The PDK used here is IHP SG13G2 with a modified .lib file: the timing, capacitance and power values were changed, while the .lef, .gds and wire RC files are unchanged. All results below are for the modified .lib, and differ from what the original PDK gives.

<file path="config.mk">
export PLATFORM = ihp-sg13g2
export DESIGN_NAME = sdram_host_sequencer
export DESIGN_NICKNAME = d
export VERILOG_FILES = /design/src/rtl/sdram_host_pkg.sv /design/src/rtl/sdram_burst_checker.sv /design/src/rtl/sdram_host_sequencer.sv
export SDC_FILE = /design/constraint.sdc
export NUM_CORES = 1
export LEC_CHECK = 0
export BUFFER_PORTS_ARGS = -buffer_cell sg13g2_buf_2
export CELL_PAD_IN_SITES_DETAIL_PLACEMENT = 0
export CELL_PAD_IN_SITES_GLOBAL_PLACEMENT = 1
export CORE_MARGIN = 20
export CORE_UTILIZATION = 42
export DETAILED_ROUTE_END_ITERATION = 16
export LIB_FILES = /design/modified/sg13g2_stdcell_typ_1p20V_25C.lib
export PLACE_DENSITY_LB_ADDON = 0.1
export SYNTH_ARGS = -nofsm -noshare
export SYNTH_HDL_FRONTEND = slang
export SYNTH_SLANG_ARGS = --single-unit
</file>
<file path="constraint.sdc">
create_clock -name CLK -period 7.2 [get_ports CLK]
set_input_delay 1.08 -clock CLK [delete_from_list [all_inputs] [get_ports CLK]]
set_output_delay 1.08 -clock CLK [all_outputs]
set_load 0.02 [all_outputs]
</file>
<file path="src/rtl/sdram_host_pkg.sv">
// Shared types and the read/write data pattern for the SDRAM host sequencer.
package sdram_host_pkg;

    typedef enum logic [2:0] {
        CMD_NOP     = 3'b000,
        CMD_READ    = 3'b001,
        CMD_WRITE   = 3'b010,
        CMD_REFRESH = 3'b011
    } cmd_e;

    typedef enum logic [1:0] {
        MODE_WR_RD = 2'b00,
        MODE_WR    = 2'b01,
        MODE_RD    = 2'b10,
        MODE_REF   = 2'b11
    } mode_e;

    typedef enum logic [2:0] {
        S_IDLE, S_ISSUE, S_ACK, S_WDATA, S_RDATA, S_NEXT, S_PHASE, S_FIN
    } seq_state_e;

    localparam int PAT_W = 64;

    // Computed wide; callers truncate to DATA_W, which matches a DATA_W-wide sum.
    function automatic logic [PAT_W-1:0] pat(input logic [PAT_W-1:0] seed,
                                             input logic [PAT_W-1:0] a,
                                             input logic [PAT_W-1:0] b);
        return seed ^ (a + b);
    endfunction

endpackage

</file>
<file path="src/rtl/sdram_burst_checker.sv">
// Read-burst checker: beat counter, pattern compare, saturating error count.
// Optional first-mismatch log under SDRAM_SEQ_ERR_LOG_EN.
module sdram_burst_checker
    import sdram_host_pkg::*;
#(
    parameter int ADDR_W    = 32,
    parameter int DATA_W    = 32,
    parameter int BURST_LEN = 8,
    parameter int CNT_W     = 16,
    localparam int BW       = $clog2(BURST_LEN)
) (
    input  logic              CLK,
    input  logic              RESET_N,
    input  logic              clr,
    input  logic              en,
    input  logic              valid,
    input  logic [DATA_W-1:0] data,
    input  logic [ADDR_W-1:0] addr,
    input  logic [DATA_W-1:0] seed,
    output logic              burst_done,
`ifdef SDRAM_SEQ_ERR_LOG_EN
    output logic [ADDR_W-1:0] err_addr,
    output logic [BW-1:0]     err_beat,
    output logic [DATA_W-1:0] err_data,
    output logic              err_valid,
`endif
    output logic [CNT_W-1:0]  err_count
);

    logic [BW-1:0]     beat;
    logic [DATA_W-1:0] expect_d;
    logic              hit, mismatch;

    assign hit        = en && valid;
    assign expect_d   = DATA_W'(pat(PAT_W'(seed), PAT_W'(addr), PAT_W'(beat)));
    assign mismatch   = hit && (data != expect_d);
    assign burst_done = hit && (beat == BW'(BURST_LEN-1));

    always_ff @(posedge CLK or negedge RESET_N) begin
        if (!RESET_N) begin
            beat      <= '0;
            err_count <= '0;
        end else if (clr) begin
            beat      <= '0;
            err_count <= '0;
        end else begin
            if (hit)
                beat <= burst_done ? '0 : beat + 1'b1;
            if (mismatch && (err_count != '1))
                err_count <= err_count + 1'b1;
        end
    end

`ifdef SDRAM_SEQ_ERR_LOG_EN
    always_ff @(posedge CLK or negedge RESET_N) begin
        if (!RESET_N) begin
            err_addr  <= '0;
            err_beat  <= '0;
            err_data  <= '0;
            err_valid <= 1'b0;
        end else if (clr) begin
            err_addr  <= '0;
            err_beat  <= '0;
            err_data  <= '0;
            err_valid <= 1'b0;
        end else if (mismatch && !err_valid) begin
            err_addr  <= addr;
            err_beat  <= beat;
            err_data  <= data;
            err_valid <= 1'b1;
        end
    end
`endif

endmodule

</file>
<file path="src/rtl/sdram_host_sequencer.sv">
// Host-side SDRAM command sequencer: write/read-check/refresh bursts via CMD/CMDACK.
// Define SDRAM_SEQ_ERR_LOG_EN to add the first-mismatch error log outputs.
module sdram_host_sequencer
    import sdram_host_pkg::*;
#(
    parameter int ADDR_W      = 32,
    parameter int DATA_W      = 32,
    parameter int BURST_LEN   = 8,
    parameter int CNT_W       = 16,
    parameter int ACK_TIMEOUT = 1024,
    localparam int BW         = $clog2(BURST_LEN),
    localparam int TW         = $clog2(ACK_TIMEOUT + 1)
) (
    input  logic              CLK,
    input  logic              RESET_N,
    input  logic              start,
    input  logic [1:0]        mode,
    input  logic [ADDR_W-1:0] base_addr,
    input  logic [CNT_W-1:0]  num_bursts,
    input  logic [DATA_W-1:0] seed,
    output logic [2:0]        CMD,
    output logic [ADDR_W-1:0] ADDR,
    input  logic              CMDACK,
    output logic [DATA_W-1:0] DATAIN,
    output logic              W_DATAEND,
    input  logic [DATA_W-1:0] DATAOUT,
    input  logic              DATAOUT_VALID,
    output logic              busy,
    output logic              done,
    output logic              timeout,
`ifdef SDRAM_SEQ_ERR_LOG_EN
    output logic [ADDR_W-1:0] err_addr,
    output logic [BW-1:0]     err_beat,
    output logic [DATA_W-1:0] err_data,
    output logic              err_valid,
`endif
    output logic [CNT_W-1:0]  err_count
);

    seq_state_e        state, nxt;
    mode_e             mode_r;
    logic [ADDR_W-1:0] base_r, cur_addr;
    logic [CNT_W-1:0]  num_r, remaining;
    logic [DATA_W-1:0] seed_r;
    logic              rd_phase, timeout_r;
    logic [BW-1:0]     wbeat;
    logic [TW-1:0]     ack_cnt;
    logic              go, ack_expired, wlast, rd_done, reload;
    cmd_e              cur_cmd;

    assign go          = (state == S_IDLE) && start;
    assign ack_expired = (ack_cnt == TW'(ACK_TIMEOUT - 1));
    assign wlast       = (state == S_WDATA) && (wbeat == BW'(BURST_LEN - 1));
    assign reload      = (mode_r == MODE_WR_RD) && !rd_phase;
    assign cur_cmd     = (mode_r == MODE_REF) ? CMD_REFRESH :
                         rd_phase             ? CMD_READ    : CMD_WRITE;
    assign timeout     = timeout_r;

    always_ff @(posedge CLK or negedge RESET_N) begin
        if (!RESET_N) state <= S_IDLE;
        else          state <= nxt;
    end

    always_comb begin
        nxt = state;
        case (state)
            S_IDLE:  if (start) nxt = (num_bursts == '0) ? S_FIN : S_ISSUE;
            S_ISSUE: if (CMDACK) nxt = S_ACK;
                     else if (ack_expired) nxt = S_FIN;
            S_ACK:   nxt = (mode_r == MODE_REF) ? S_NEXT :
                           rd_phase             ? S_RDATA : S_WDATA;
            S_WDATA: if (wlast) nxt = S_NEXT;
            S_RDATA: if (rd_done) nxt = S_NEXT;
            S_NEXT:  nxt = (remaining != CNT_W'(1)) ? S_ISSUE : S_PHASE;
            S_PHASE: nxt = reload ? S_ISSUE : S_FIN;
            S_FIN:   nxt = S_IDLE;
            default: nxt = S_IDLE;
        endcase
    end

    always_comb begin
        CMD       = CMD_NOP;
        ADDR      = '0;
        DATAIN    = '0;
        W_DATAEND = 1'b0;
        busy      = (state != S_IDLE) && (state != S_FIN);
        done      = (state == S_FIN);
        case (state)
            S_ISSUE: begin
                CMD  = cur_cmd;
                ADDR = cur_addr;
            end
            S_WDATA: begin
                DATAIN    = DATA_W'(pat(PAT_W'(seed_r), PAT_W'(cur_addr), PAT_W'(wbeat)));
                W_DATAEND = wlast;
            end
            default: ;
        endcase
    end

    always_ff @(posedge CLK or negedge RESET_N) begin
        if (!RESET_N) begin
            mode_r    <= MODE_WR_RD;
            base_r    <= '0;
            cur_addr  <= '0;
            num_r     <= '0;
            remaining <= '0;
            seed_r    <= '0;
            rd_phase  <= 1'b0;
            timeout_r <= 1'b0;
            wbeat     <= '0;
            ack_cnt   <= '0;
        end else begin
            ack_cnt <= (state == S_ISSUE) ? ack_cnt + 1'b1 : '0;
            if (go) begin
                mode_r    <= mode_e'(mode);
                base_r    <= base_addr;
                cur_addr  <= base_addr;
                num_r     <= num_bursts;
                remaining <= num_bursts;
                seed_r    <= seed;
                rd_phase  <= (mode_e'(mode) == MODE_RD);
                timeout_r <= 1'b0;
                wbeat     <= '0;
            end
            if ((state == S_ISSUE) && ack_expired && !CMDACK)
                timeout_r <= 1'b1;
            if (state == S_WDATA)
                wbeat <= wlast ? '0 : wbeat + 1'b1;
            if (state == S_NEXT) begin
                cur_addr  <= cur_addr + ADDR_W'(BURST_LEN);
                remaining <= remaining - 1'b1;
            end
            // Write half of a write-then-check run done: rewind for the read half.
            if ((state == S_PHASE) && reload) begin
                cur_addr  <= base_r;
                remaining <= num_r;
                rd_phase  <= 1'b1;
            end
        end
    end

    sdram_burst_checker #(
        .ADDR_W    (ADDR_W),
        .DATA_W    (DATA_W),
        .BURST_LEN (BURST_LEN),
        .CNT_W     (CNT_W)
    ) u_chk (
        .CLK        (CLK),
        .RESET_N    (RESET_N),
        .clr        (go),
        .en         (state == S_RDATA),
        .valid      (DATAOUT_VALID),
        .data       (DATAOUT),
        .addr       (cur_addr),
        .seed       (seed_r),
        .burst_done (rd_done),
`ifdef SDRAM_SEQ_ERR_LOG_EN
        .err_addr   (err_addr),
        .err_beat   (err_beat),
        .err_data   (err_data),
        .err_valid  (err_valid),
`endif
        .err_count  (err_count)
    );

endmodule

</file>
<file path="ihp-sg13g2_excerpts/config.mk">
# From ihp-sg13g2/config.mk (excerpt)
# The design's config.mk overrides what is set with ?=.
export DONT_USE_CELLS += \
sg13g2_lgcp_1 \
sg13g2_sighold \
sg13g2_slgcp_1 \
sg13g2_dfrbp_2
export IO_PLACER_V ?= Metal2
export IO_PLACER_H ?= Metal3
export MIN_ROUTING_LAYER    ?= Metal2
export MAX_ROUTING_LAYER    ?= Metal5
</file>
<file path="ihp-sg13g2_excerpts/tech.lef">
# From ihp-sg13g2/lef/sg13g2_tech.lef (excerpt)
LAYER Metal2
  TYPE ROUTING ;
  DIRECTION VERTICAL ;
  PITCH 0.48 ;
  WIDTH 0.20 ;
END Metal2
LAYER Metal3
  TYPE ROUTING ;
  DIRECTION HORIZONTAL ;
  PITCH 0.42 ;
  WIDTH 0.20 ;
END Metal3
LAYER Metal4
  TYPE ROUTING ;
  DIRECTION VERTICAL ;
  PITCH 0.48 ;
  WIDTH 0.20 ;
END Metal4
LAYER Metal5
  TYPE ROUTING ;
  DIRECTION HORIZONTAL ;
  PITCH 0.42 ;
  WIDTH 0.20 ;
END Metal5
# From ihp-sg13g2/lef/sg13g2_stdcell.lef (excerpt)
SITE CoreSite
  CLASS CORE ;
  SIZE 0.48 BY 3.78 ;
END CoreSite
</file>
<file path="ihp-sg13g2_excerpts/setRC.tcl">
# From ihp-sg13g2/setRC.tcl (excerpt)
# Resistance in kohm and capacitance in pF, per um of wire. Final timing uses extracted values instead.
set_layer_rc -layer Metal2 -resistance 2.53519E-03 -capacitance 1.69121E-04
set_layer_rc -layer Metal3 -resistance 1.54329E-03 -capacitance 1.82832E-04
set_layer_rc -layer Metal4 -resistance 6.31424E-04 -capacitance 1.66454E-04
set_layer_rc -layer Metal5 -resistance 6.84051E-04 -capacitance 8.57431E-05
set_wire_rc -signal -resistance 2.07259E-03 -capacitance 1.73072E-04
set_wire_rc -clock -resistance 2.48603E-03 -capacitance 1.44812E-04
</file>
<file path="ihp-sg13g2_excerpts/modified/cells.lib">
/* Modified .lib (not the original IHP SG13G2 values) */
/* An excerpt, not the whole library; the values are the modified ones that the flow read. Cells:
   for some kinds of gate, the type with the most total area after synthesis (run 1). It also covers
   part of the worst setup path after layout (run 1). Some of that path's arcs have their delay
   table, with only the index points near the path's slews and loads. Where several tables fit an
   arc's edges, the slowest sets its delay; tables that set no delay on this path are left out. The
   other tables are samples, cut to their first index points. Everything else is left out. */
/* /design/modified/sg13g2_stdcell_typ_1p20V_25C.lib (modified) */
library (sg13g2_stdcell_typ_1p20V_25C) {
  delay_model : table_lookup;
  capacitive_load_unit (1,pf);
  leakage_power_unit : "1pW";
  time_unit : "1ns";
  voltage_unit : "1V";
  nom_voltage : 1.2;
  power_lut_template (POWER_7x7ds1) {
    variable_1 : input_transition_time;
    variable_2 : total_output_net_capacitance;
  }
  lu_table_template (TIMING_DELAY_7x7ds1) {
    variable_1 : input_net_transition;
    variable_2 : total_output_net_capacitance;
  }
  power_lut_template (passive_POWER_7x1ds1) {
    variable_1 : input_transition_time;
  }
  cell (sg13g2_a21oi_1) {
    area : 9.072;
    cell_leakage_power : 100.74;
    pin (Y) {
      direction : "output";
      function : "!((A1*A2)+B1)";
      timing () {
        related_pin : "A1";
        timing_sense : negative_unate;
        timing_type : combinational;
        cell_fall (TIMING_DELAY_7x7ds1) {
          index_1 ("0.174, 0.3294, 0.6408");
          index_2 ("0.001, 0.0234, 0.039");
          values ( \
            "0.112058, 0.275074, 0.36305", \
            "0.144641, 0.35056, 0.453031", \
            "0.190123, 0.463186, 0.592509" \
          );
        }
      }
    }
    pin (A1) {
      direction : "input";
      capacitance : 0.00443046;
      rise_capacitance : 0.0043893;
      fall_capacitance : 0.00447162;
    }
    pin (A2) {
      direction : "input";
      capacitance : 0.00448275;
      rise_capacitance : 0.00455086;
      fall_capacitance : 0.00441465;
    }
    pin (B1) {
      direction : "input";
      capacitance : 0.00423109;
      rise_capacitance : 0.00433474;
      fall_capacitance : 0.00412745;
    }
  }
  cell (sg13g2_and2_1) {
    area : 9.072;
    cell_leakage_power : 93.5748;
    pin (X) {
      direction : "output";
      function : "(A*B)";
      timing () {
        related_pin : "A";
        timing_sense : positive_unate;
        timing_type : combinational;
        cell_rise (TIMING_DELAY_7x7ds1) {
          index_1 ("0.3294, 0.6408, 1.263");
          index_2 ("0.001, 0.0234");
          values ( \
            "0.155445, 0.231886", \
            "0.196846, 0.28084", \
            "0.252491, 0.350388" \
          );
        }
      }
    }
    pin (A) {
      direction : "input";
      capacitance : 0.00264426;
      rise_capacitance : 0.00264614;
      fall_capacitance : 0.00264237;
    }
    pin (B) {
      direction : "input";
      capacitance : 0.00263756;
      rise_capacitance : 0.00269308;
      fall_capacitance : 0.00258205;
    }
  }
  cell (sg13g2_buf_1) {
    area : 7.2576;
    cell_leakage_power : 62.8807;
    pin (X) {
      direction : "output";
      function : "A";
    }
    pin (A) {
      direction : "input";
      capacitance : 0.00328192;
      rise_capacitance : 0.00332446;
      fall_capacitance : 0.00323937;
    }
  }
  cell (sg13g2_buf_2) {
    area : 9.072;
    pin (X) {
      direction : "output";
      function : "A";
      timing () {
        related_pin : "A";
        timing_sense : positive_unate;
        timing_type : combinational;
        cell_rise (TIMING_DELAY_7x7ds1) {
          index_1 ("0.0186, 0.0966");
          index_2 ("0.001, 0.0468, 0.078");
          values ( \
            "0.0577503, 0.129988, 0.175066", \
            "0.0963137, 0.169665, 0.214693" \
          );
        }
      }
    }
    pin (A) {
      direction : "input";
      capacitance : 0.00379793;
      rise_capacitance : 0.00386135;
      fall_capacitance : 0.0037345;
    }
  }
  cell (sg13g2_dfrbpq_1) {
    area : 48.9888;
    cell_leakage_power : 280.784;
    pin (Q) {
      direction : "output";
      function : "IQ";
      timing () {
        related_pin : "CLK";
        timing_sense : non_unate;
        timing_type : rising_edge;
        cell_rise (TIMING_DELAY_7x7ds1) {
          index_1 ("0.0186, 0.0966");
          index_2 ("0.0234, 0.039, 0.0648");
          values ( \
            "0.345627, 0.4132, 0.525318", \
            "0.405135, 0.472889, 0.584448" \
          );
        }
      }
    }
    pin (CLK) {
      direction : "input";
      capacitance : 0.00373907;
      rise_capacitance : 0.00400862;
      fall_capacitance : 0.00342459;
      internal_power () {
        rise_power (passive_POWER_7x1ds1) {
          index_1 ("0.0186, 0.0966, 0.174");
          values ( \
            "0.0114887, 0.0110869, 0.0111144" \
          );
        }
      }
    }
    pin (D) {
      direction : "input";
      capacitance : 0.00191649;
      rise_capacitance : 0.00190287;
      fall_capacitance : 0.00193012;
    }
    pin (RESET_B) {
      direction : "input";
      capacitance : 0.00686699;
      rise_capacitance : 0.0068804;
      fall_capacitance : 0.00685581;
    }
    ff (IQ,IQN) {
      clear : "RESET_B'";
      clocked_on : "CLK";
      next_state : "D";
    }
  }
  cell (sg13g2_inv_1) {
    area : 5.4432;
    cell_leakage_power : 39.062;
    pin (Y) {
      direction : "output";
      function : "!(A)";
      timing () {
        related_pin : "A";
        timing_sense : negative_unate;
        timing_type : combinational;
        cell_rise (TIMING_DELAY_7x7ds1) {
          index_1 ("0.0186, 0.0966, 0.174");
          index_2 ("0.001, 0.0234, 0.039");
          values ( \
            "0.0267341, 0.110366, 0.166578", \
            "0.0517834, 0.165593, 0.224045", \
            "0.0642971, 0.209339, 0.274608" \
          );
        }
      }
    }
    pin (A) {
      direction : "input";
      capacitance : 0.00352696;
      rise_capacitance : 0.00359062;
      fall_capacitance : 0.00346332;
    }
  }
  cell (sg13g2_mux2_1) {
    area : 18.144;
    cell_leakage_power : 174.901;
    pin (X) {
      direction : "output";
      function : "(!S*A0)+(S*A1)";
      timing () {
        related_pin : "A0";
        timing_sense : positive_unate;
        timing_type : combinational;
        cell_rise (TIMING_DELAY_7x7ds1) {
          index_1 ("0.0186, 0.0966, 0.174");
          index_2 ("0.001, 0.0234");
          values ( \
            "0.128308, 0.243", \
            "0.185985, 0.301217", \
            "0.225233, 0.341916" \
          );
        }
      }
      internal_power () {
        related_pin : "S";
        rise_power (POWER_7x7ds1) {
          index_1 ("0.0186, 0.0966, 0.174");
          index_2 ("0.001, 0.0234");
          values ( \
            "0.00998445, 0.0104031", \
            "0.00988397, 0.0102814", \
            "0.00984965, 0.0101692" \
          );
        }
      }
    }
    pin (A0) {
      direction : "input";
      capacitance : 0.00380935;
      rise_capacitance : 0.00386752;
      fall_capacitance : 0.00375117;
    }
    pin (A1) {
      direction : "input";
      capacitance : 0.00395192;
      rise_capacitance : 0.00400985;
      fall_capacitance : 0.00389398;
    }
    pin (S) {
      direction : "input";
      capacitance : 0.00691892;
      rise_capacitance : 0.00698233;
      fall_capacitance : 0.00685552;
    }
  }
  cell (sg13g2_nand2_1) {
    area : 7.2576;
    cell_leakage_power : 77.1833;
    pin (Y) {
      direction : "output";
      function : "!(A*B)";
    }
    pin (A) {
      direction : "input";
      capacitance : 0.00415574;
      rise_capacitance : 0.0042158;
      fall_capacitance : 0.00409568;
    }
    pin (B) {
      direction : "input";
      capacitance : 0.00428849;
      rise_capacitance : 0.00445828;
      fall_capacitance : 0.00411869;
    }
  }
  cell (sg13g2_nand4_1) {
    area : 10.8864;
    pin (Y) {
      direction : "output";
      function : "!(A*B*C*D)";
      timing () {
        related_pin : "D";
        timing_sense : negative_unate;
        timing_type : combinational;
        cell_fall (TIMING_DELAY_7x7ds1) {
          index_1 ("0.0186, 0.0966, 0.174");
          index_2 ("0.001, 0.0234");
          values ( \
            "0.102036, 0.320895", \
            "0.133817, 0.356682", \
            "0.155595, 0.385526" \
          );
        }
      }
    }
    pin (A) {
      direction : "input";
      capacitance : 0.00413428;
      rise_capacitance : 0.00417956;
      fall_capacitance : 0.004089;
    }
    pin (B) {
      direction : "input";
      capacitance : 0.00433489;
      rise_capacitance : 0.00447405;
      fall_capacitance : 0.00419571;
    }
    pin (C) {
      direction : "input";
      capacitance : 0.00436186;
      rise_capacitance : 0.00451932;
      fall_capacitance : 0.0042044;
    }
    pin (D) {
      direction : "input";
      capacitance : 0.00431905;
      rise_capacitance : 0.00449463;
      fall_capacitance : 0.00414348;
    }
  }
  cell (sg13g2_nor2_1) {
    area : 7.2576;
    cell_leakage_power : 87.8989;
    pin (Y) {
      direction : "output";
      function : "!(A+B)";
      internal_power () {
        related_pin : "B";
        rise_power (POWER_7x7ds1) {
          index_1 ("0.0186, 0.0966, 0.174");
          index_2 ("0.001, 0.0234");
          values ( \
            "0.00276967, 0.00328771", \
            "0.00266624, 0.00297364", \
            "0.0028573, 0.00294622" \
          );
        }
      }
    }
    pin (A) {
      direction : "input";
      capacitance : 0.00370963;
      rise_capacitance : 0.00367486;
      fall_capacitance : 0.0037444;
    }
    pin (B) {
      direction : "input";
      capacitance : 0.00356125;
      rise_capacitance : 0.00365118;
      fall_capacitance : 0.00347131;
    }
  }
  cell (sg13g2_nor3_1) {
    area : 9.072;
    pin (Y) {
      direction : "output";
      function : "!(A+B+C)";
      timing () {
        related_pin : "A";
        timing_sense : negative_unate;
        timing_type : combinational;
        cell_rise (TIMING_DELAY_7x7ds1) {
          index_1 ("0.174, 0.3294");
          index_2 ("0.0234, 0.039");
          values ( \
            "0.331177, 0.471102", \
            "0.3713, 0.513629" \
          );
        }
      }
    }
    pin (A) {
      direction : "input";
      capacitance : 0.0036734;
      rise_capacitance : 0.00362356;
      fall_capacitance : 0.00372322;
    }
    pin (B) {
      direction : "input";
      capacitance : 0.00368716;
      rise_capacitance : 0.00367543;
      fall_capacitance : 0.00369889;
    }
    pin (C) {
      direction : "input";
      capacitance : 0.00353649;
      rise_capacitance : 0.00363094;
      fall_capacitance : 0.00344203;
    }
  }
  cell (sg13g2_o21ai_1) {
    area : 9.072;
    cell_leakage_power : 94.98;
    pin (Y) {
      direction : "output";
      function : "!((A1+A2)*B1)";
      timing () {
        related_pin : "B1";
        timing_sense : negative_unate;
        timing_type : combinational;
        when : "(!A1 * A2)";
        cell_fall (TIMING_DELAY_7x7ds1) {
          index_1 ("0.0186, 0.0966");
          index_2 ("0.001, 0.0234");
          values ( \
            "0.0360284, 0.147997", \
            "0.0605561, 0.194588" \
          );
        }
      }
    }
    pin (A1) {
      direction : "input";
      capacitance : 0.00380985;
      rise_capacitance : 0.00391452;
      fall_capacitance : 0.00370518;
    }
    pin (A2) {
      direction : "input";
      capacitance : 0.00377488;
      rise_capacitance : 0.00398612;
      fall_capacitance : 0.00356364;
    }
    pin (B1) {
      direction : "input";
      capacitance : 0.00362688;
      rise_capacitance : 0.00372857;
      fall_capacitance : 0.00352519;
    }
  }
  cell (sg13g2_or3_1) {
    area : 12.7008;
    cell_leakage_power : 78.0307;
    pin (X) {
      direction : "output";
      function : "(A+B+C)";
      timing () {
        related_pin : "A";
        timing_sense : positive_unate;
        timing_type : combinational;
        cell_rise (TIMING_DELAY_7x7ds1) {
          index_1 ("0.0186, 0.0966");
          index_2 ("0.001, 0.0234");
          values ( \
            "0.0684298, 0.140129", \
            "0.111769, 0.183886" \
          );
        }
      }
    }
    pin (A) {
      direction : "input";
      capacitance : 0.00249046;
      rise_capacitance : 0.00250062;
      fall_capacitance : 0.00248031;
    }
    pin (B) {
      direction : "input";
      capacitance : 0.00242652;
      rise_capacitance : 0.0024618;
      fall_capacitance : 0.00239124;
    }
    pin (C) {
      direction : "input";
      capacitance : 0.00230696;
      rise_capacitance : 0.00239941;
      fall_capacitance : 0.00221451;
    }
  }
  cell (sg13g2_tielo) {
    area : 7.2576;
    cell_leakage_power : 39.9151;
    pin (L_LO) {
      direction : "output";
      function : "0";
    }
  }
  cell (sg13g2_xnor2_1) {
    area : 14.5152;
    cell_leakage_power : 138.285;
    pin (Y) {
      direction : "output";
      function : "!(A^B)";
      timing () {
        related_pin : "B";
        timing_sense : positive_unate;
        timing_type : combinational;
        when : "A";
        cell_fall (TIMING_DELAY_7x7ds1) {
          index_1 ("0.174, 0.3294");
          index_2 ("0.001, 0.0234");
          values ( \
            "0.137223, 0.241525", \
            "0.170011, 0.277215" \
          );
        }
      }
    }
    pin (A) {
      direction : "input";
      capacitance : 0.00663371;
      rise_capacitance : 0.00667288;
      fall_capacitance : 0.00659455;
    }
    pin (B) {
      direction : "input";
      capacitance : 0.00600421;
      rise_capacitance : 0.00602934;
      fall_capacitance : 0.00597907;
    }
  }
}
</file>
The following results are with the modified .lib, not the original.
# Use of the excerpt's cells after synthesis (run 1)
# synth_cells_by_type
cell	count	total_area_um2
dfrbpq_1	168	8230.1
mux2_1	75	1360.8
nor2_1	157	1139.4
xnor2_1	78	1132.2
o21ai_1	123	1115.9
a21oi_1	74	671.3
buf_1	84	609.6
nand2_1	74	537.1
and2_1	44	399.2
nand4_1	32	348.4
inv_1	61	332.0
nor3_1	36	326.6
or3_1	8	101.6
buf_2	3	27.2
tielo	1	7.3
types not in the excerpt (20)	246	2998.4
all cells	1264	19337.0

# Slew, load and delay along the final worst setup path (run 1)
# Extracted parasitics: loads include the wires, and delays are computed at the effective capacitance, not at the whole load.
# layout_path_start
kind	reg-to-output
launch_clk_at_ns	0.4490
# layout_arcs
cell	pins	edge_in_out	input_wire_delay_ns	in_slew_ns	load_pF	cell_delay_ns	out_arrival_ns
dfrbpq_1	CLK->Q	rise->rise	0.0000	0.0270	0.0447	0.4439	0.8930
a21oi_1	A1->Y	rise->fall	0.0004	0.2899	0.0041	0.1632	1.0566
o21ai_1	A2->Y	fall->rise	0.0000	0.1147	0.0236	0.3083	1.3648
a21o_1	A2->X	rise->rise	0.0003	0.3060	0.0041	0.2368	1.6019
o21ai_1	B1->Y	rise->fall	0.0000	0.0500	0.0230	0.1640	1.7659
nor3_1	A->Y	fall->rise	0.0008	0.2082	0.0274	0.3762	2.1429
and2_1	A->X	rise->rise	0.0002	0.3964	0.0218	0.2365	2.3796
nand4_1	D->Y	rise->fall	0.0003	0.1079	0.0100	0.2270	2.6068
xnor2_1	B->Y	fall->fall	0.0001	0.2353	0.0040	0.1643	2.7712
nor2_1	B->Y	fall->rise	0.0000	0.0670	0.0067	0.0870	2.8582
buf_2	A->X	rise->rise	0.0001	0.0828	0.0243	0.1265	2.9848
# layout_capture
t_arrival_ns	2.9852
required_time_ns	6.1200
path_slack_ns	3.1348

The following results are with the modified .lib, not the original.
==> results_dict.tcl, run 1 <==
set metrics [dict create \
    status "complete, but fails checks" \
    violations "max-fanout violations" \
    peakVddDrop_mv 2.61 \
    reg2reg_setup_slack_ns 3.42 \
    synthesis.area_um2 19300 \
    power.internal_uw 3480 \
    via_per_inst 6.45 \
    root_buffer "buf_8" \
    ys_top_cells_by_count "dfrbpq_1, nor2_1, o21ai_1" \
    clk_pin_slew_ns 0.03 \
    synthFlopType "dfrbpq_1" \
    dieWidth_um 255 \
    firstDrtPassIters 5 \
    drt-total-wl_um 53000 \
    metal4_usage_pct 0.187 \
    min_period_ns 4.07 \
    cts-htree-levels 5 \
    synth_top_area_share_pct 42.6 \
    antenna_found_initial 0 \
    grt_max_degree 17 \
    synth-seq-area-share_pct 42.6 \
    hold_path_class "reg2reg" \
    chipHeight_um 255 \
    synth_top_area_cell "dfrbpq_1" \
    whs_endpoint "base_r[26]" \
    use_metal2_pct 24.7 \
    wl_per_cell_um 34.4 \
    critPathCaptureType "output pin" \
    finClkSkew_ns 0.00994 \
    rsz0062_at_grt "no" \
    synthTopCellsByArea "dfrbpq_1, mux2_1, nor2_1, xnor2_1, o21ai_1" \
    synth-seq-cells 168 \
    r2r_cells 11 \
    start_kind "flip-flop" \
    drv_fanout 1 \
    clock_sinks 168 \
    yosysMostFrequentCell "dfrbpq_1" \
    fin_cells 1541 \
    cts_hold_buf 0 \
    drv_slew 0 \
    power_density_nw_per_um2 234 \
    min_period_over_period_pct 56.5 \
    arrival_ns 2.99 \
    slowest_stage "dfrbpq_1" \
    rows 56 \
    groute.usage.overall_pct 10.6 \
    routed-via-count 9944 \
    drcViolationCount 0 \
    crit_type "reg2out" \
    grt_pass1_wl_um 77700 \
    combPwrFrac_pct 37.5 \
    top_usage_layer "Metal2" \
    rr_endpoint "u_chk.err_count[14]" \
    postCtsSetupBuffers 0 \
    crit_path_max_incr_delay_ns 0.44 \
    diodes 0 \
    cts_max_path_buffers 3 \
    path_cells "a21oi_1, o21ai_1, a21o_1, o21ai_1, nor3_1, and2_1, nand4_1, xnor2_1, nor2_1, buf_2" \
    taps 0 \
    gp_congestion 0.591 \
    final-hold-violation-count 0 \
    io_pins 206 \
    areaGrowthSynthToFinish_pct 17.7 \
    relSlewSlack_pct 75.5 \
    drtIter0Drc 596 \
    setup_tns_ns 0 \
    grt_pass1_vias 10300 \
    holdPathStages 2 \
    numCtsBuffers 49 \
    worst_pin_slew_ns 0.615 \
    clock_power_share_pct 22.3 \
    cts_resized 0 \
    drive_above_1_share_pct 17.5 \
    grt_use_metal3_pct 18.1 \
    p_sw_share_pct 34.5 \
    setup_viol 0 \
    start_util_pct 42.7 \
    synth.distinct_cells 35 \
    r2r-start "cur_addr[11]" \
    postSynthAreaPerCell_um2 15.3 \
    placed_cells 1484 \
    worstPathMaxFanout 8 \
    dieArea_um2 64800 \
    syn_nets 1383 \
    io_buffers 204 \
    switchingPower_uw 1830 \
    hpwlAfterDp_um 43200 \
    p_seq_share_pct 40.2 \
    cts_tree "built" \
    maxCapViolCount 0 \
    clk_latency_ns 0.46 \
    synthCells 1264 \
    leakage_uw 1.05 \
    crit_required_ns 6.12 \
    grt-ovfl-total 0 \
    layout.nets 1654 \
    fmax_mhz 246 \
    worstHoldStart "base_r[26]" \
    cp_common_cell "o21ai_1" \
    yosysWarnings 1 \
    core_area_um2 45300 \
    ant_nets 0 \
]
==> layout by cell type (no fill, tap or decap) <==
cell type / count
a21o_1: 15
a21oi_1: 74
a221oi_1: 10
a22oi_1: 22
and2_1: 44
and3_1: 13
and3_2: 3
and4_1: 7
buf_1: 111
buf_16: 16
buf_2: 212
buf_8: 33
dfrbpq_1: 168
inv_1: 61
mux2_1: 75
nand2_1: 74
nand2b_1: 17
nand3_1: 38
nand3b_1: 9
nand4_1: 32
nor2_1: 157
nor2_2: 1
nor2b_1: 8
nor3_1: 36
nor3_2: 2
nor4_1: 27
nor4_2: 3
o21ai_1: 123
or2_1: 9
or3_1: 8
or4_1: 3
tielo: 1
xnor2_1: 78
xor2_1: 51
==> per-stage QoR <==
| stage | worst slack, ns | total power (uW) | area (um^2) | hold WS (ns) | utilization, % |
|---|---|---|---|---|---|
| 4_1_cts | 3.09 | 5320 | 22800 | 0.457 | 50.2 |
| 5_1_grt | 2.91 | 5560 | 22800 | 0.477 | 50.2 |
| 6_report | 3.13 | 5320 | 22800 | 0.455 | 50.2 |
| 3_5_place_dp | 3.48 | 4130 | 21200 | 0.443 | 46.8 |
| 3_3_place_gp | 3.57 | 4130 | 21200 | 0.432 | 46.8 |
| 2_1_floorplan | 4.03 | 3510 | 19300 | 0.417 | - |
==> critical path, delay by kind of cell, from the launching register on <==
kind,cells,cell delay (ns)
buffers and inverters,1,0.13
xor gates and xnor gates,1,0.16
DFF,1,0.44
and+or+nand+nor,4,0.94
AOI/OAI and AO/OA,4,0.87
==> flip-flops by register name, summed over array words and instances, names as in the netlist, 2 cells and up <==
signal,cells
cur_addr,32
seed_r,32
remaining,16
mode_r,2
u_chk.beat,3
state,3
wbeat,3
base_r,32
u_chk.err_count,16
num_r,16
ack_cnt,11
==> power groups by stage <==
stage | logic (uW) | clock network [uW] | registers [uW]
global route | 2160 | 1230 | 2170
floorplan | 1470 | 0 | 2040
global placement | 1980 | 0 | 2150
detailed placement | 1980 | 0 | 2150
CTS | 2000 | 1190 | 2140
finish | 1990 | 1190 | 2140
==> routing by layer <==
metal,share of wire (%),up-vias,wire [um]
Metal2,50,4718,26600
Metal1,-,4997,-
Metal4,2.6,10,1400
Metal5,0.14,-,76
Metal3,47,219,25000
==> final cells by class <==
| class | instances | area, um^2 |
|---|---|---|
| fillers | 2703 | 22500 |
| repair buffers | 315 | 2660 |
| clock buffers | 57 | 1580 |
| flip-flops and latches | 168 | 8230 |
| multi-input cells | 939 | 9970 |
| tie cells | 1 | 7.26 |
| inverters | 61 | 332 |
==> cells by family (layout without fill, tap and decap cells) <==
group	count (synthesis)	count (layout)	synth area share (%)
AO/OA/AOI/OAI	244	244	12.2
flip-flops	168	168	42.6
multiplexers	75	75	7.04
XOR/XNOR	129	129	9.68
buffers and inverters	156	433	5.86
other	1	1	0.0375
AND/OR/NAND/NOR	491	491	22.6
==> worst max-delay path by stage <==
stage	start	end	slack, ns	cells past startpoint
floorplan	wbeat[0]	DATAIN[29]	4.03	11
global placement	cur_addr[0]	DATAIN[29]	3.57	10
detailed placement	cur_addr[4]	u_chk.err_count[14]	3.48	11
CTS	cur_addr[0]	DATAIN[29]	3.09	10
global route	cur_addr[0]	DATAIN[29]	2.91	10
finish	cur_addr[0]	DATAIN[29]	3.13	10
Power figures use the tool's default switching activity.
==> inputs of run 2 (changes only) <==
==> constraint.sdc (replaced) <==
create_clock -name CLK -period 4.1 [get_ports CLK]
set_input_delay 0.615 -clock CLK [delete_from_list [all_inputs] [get_ports CLK]]
set_output_delay 0.615 -clock CLK [all_outputs]
set_load 0.02 [all_outputs]
The following results are with the modified .lib, not the original.
==> run 2 against run 1 <==
Critical endpoint is now u_chk.err_count[3]; the run still ends with max-fanout violations unresolved; clock power up 74%; highest routed layer is now Metal4; sequential cell count unchanged; routed wire length up 0.86%; largest power group unchanged.
==> results_dict.tcl, run 2 (same netlist as run 1, synthesis figures left out) <==
set metrics [dict create \
    status "complete, but fails checks" \
    violations "max-fanout violations" \
    root_buffer "buf_8" \
    power_density_nw_per_um2 409 \
    taps 0 \
    p_sw_share_pct 34.5 \
    io_pins 206 \
    min_period_ns 3.70 \
    crit_family "simple AND/OR/NAND/NOR gates" \
    cts_resized 0 \
    grt_pass1_wl_um 78000 \
    grt-ovfl-total 0 \
    fmax_mhz 270 \
    wl_per_cell_um 34.4 \
    cts-htree-levels 5 \
    slowest_stage "dfrbpq_1" \
    drive_above_1_share_pct 17.4 \
    finClkSkew_ns 0.00714 \
    start_util_pct 42.7 \
    drcViolationCount 0 \
    setup_viol 0 \
    rsz0062_at_grt "no" \
    combPwrFrac_pct 37.6 \
    routed-via-count 9909 \
    worst_pin_slew_ns 0.773 \
    drtIter0Drc 482 \
    drv_fanout 1 \
    r2r-start "cur_addr[7]" \
    clk_latency_ns 0.45 \
    clock_sinks 168 \
    path_cells "nand4_1, nor3_2, nand4_1, xnor2_1, o21ai_1, nand4_1, or4_1, buf_1, nand4_1, mux2_1" \
    leakage_uw 1.04 \
    crit_required_ns 4.36 \
    cts_tree "built" \
    drv_slew 0 \
    cts_hold_buf 0 \
    critPathCaptureType "flip-flop" \
    antenna_found_initial 0 \
    io_buffers 204 \
    grt_max_degree 17 \
    core_area_um2 45300 \
    arrival_ns 3.96 \
    dieArea_um2 64800 \
    switchingPower_uw 3220 \
    start_kind "flip-flop" \
    hold_path_class "in2reg" \
    worstHoldStart "num_bursts[4]" \
    layout_commonest_cell "buf_2" \
    dieWidth_um 255 \
    hpwlAfterDp_um 43600 \
    peakVddDrop_mv 4.65 \
    ant_nets 0 \
    chipHeight_um 255 \
    path_buf_inv 1 \
    min_period_over_period_pct 90.3 \
    layout.nets 1666 \
    numCtsBuffers 49 \
    worst_slack_ns 0.400 \
    postCtsSetupBuffers 0 \
    worstPathMaxFanout 8 \
    place_ws_ns 0.506 \
    rows 56 \
    clock_power_share_pct 22.2 \
    crit_path_max_incr_delay_ns 0.48 \
    clk_pin_slew_ns 0.03 \
    setup_tns_ns 0 \
    final_area_um2 22900 \
    diodes 0 \
    areaGrowthSynthToFinish_pct 18.2 \
    power.internal_uw 6120 \
    grt_pass1_vias 10500 \
    p_seq_share_pct 40.2 \
    cp_common_cell "nand4_1" \
    gp_congestion 0.541 \
    cts_max_path_buffers 3 \
    totalPowerFinal_uw 9340 \
    maxCapViolCount 0 \
    worst_hold_slack_ns 0.397 \
    reg.largest.list "base_r: 32 flops, cur_addr: 32 flops, seed_r: 32 flops" \
    place_area_um2 21300 \
    drt-total-wl_um 53500 \
    via_per_inst 6.38 \
    firstDrtPassIters 4 \
    crit_type "reg2reg" \
    relSlewSlack_pct 69.2 \
    groute.usage.overall_pct 10.7 \
    final_cell_mix "buf_2, dfrbpq_1, nor2_1, o21ai_1, buf_1" \
    final-hold-violation-count 0 \
    crit_start "cur_addr[7]" \
]
-- run 2: cell types whose count changed in the layout (fill, tap and decap cells not counted) --
cell,previous run,this run
buf_1,111,123
-- run 2: metal layers --
| metal | track usage (%) | routed length, um | vias to the layer above |
|---|---|---|---|
| Metal4 | 0.214 | 1500 | 0 |
| Metal3 | 18.1 | 25200 | 212 |
| Metal5 | 0 | 0 | - |
| Metal2 | 25.1 | 26800 | 4669 |
| Metal1 | - | - | 5028 |
-- run 2: area by class of cell --
type | count | area (um^2)
Tie cell | 1 | 7.26
Clock buffer | 57 | 1580
Inverter | 61 | 332
Sequential cell | 168 | 8230
Multi-Input combinational cell | 939 | 9970
Timing Repair Buffer | 327 | 2740
Fill cell | 2700 | 22500
-- run 2: worst paths after layout --
check	endpoint	slack, ns	cells past startpoint
setup / recovery	u_chk.err_count[3]	0.40	10
hold / removal	num_r[4]	0.40	3
setup reg to reg	u_chk.err_count[3]	0.40	10
hold reg to reg	base_r[26]	0.46	2
max in group asynchronous	seed_r[21]	2.56	4
min in group asynchronous	u_chk.err_count[6]	0.71	2
-- run 2: stage by stage --
| stage | utilization [%] | instances |
|---|---|---|
| global route | 50.4 | 1553 |
| detailed placement | 47.0 | 1496 |
| CTS | 50.4 | 1553 |
| global placement | 47.0 | 1496 |
| floorplan | - | 1264 |
| finish | 50.4 | 1553 |
-- run 2: tightest hold or removal path: stages --
cell and delay [ns]:
buf_2 0.07, nand2_1 0.05, o21ai_1 0.05
-- run 2: power groups by stage --
| stage | registers, uW | logic (uW) | clock network (uW) |
|---|---|---|---|
| 5_1_grt | 3820 | 3820 | 2160 |
| 6_report | 3760 | 3510 | 2070 |
| 4_1_cts | 3760 | 3520 | 2090 |
| 3_5_place_dp | 3770 | 3500 | 0 |
| 3_3_place_gp | 3770 | 3500 | 0 |
| 2_1_floorplan | 3590 | 2580 | 0 |
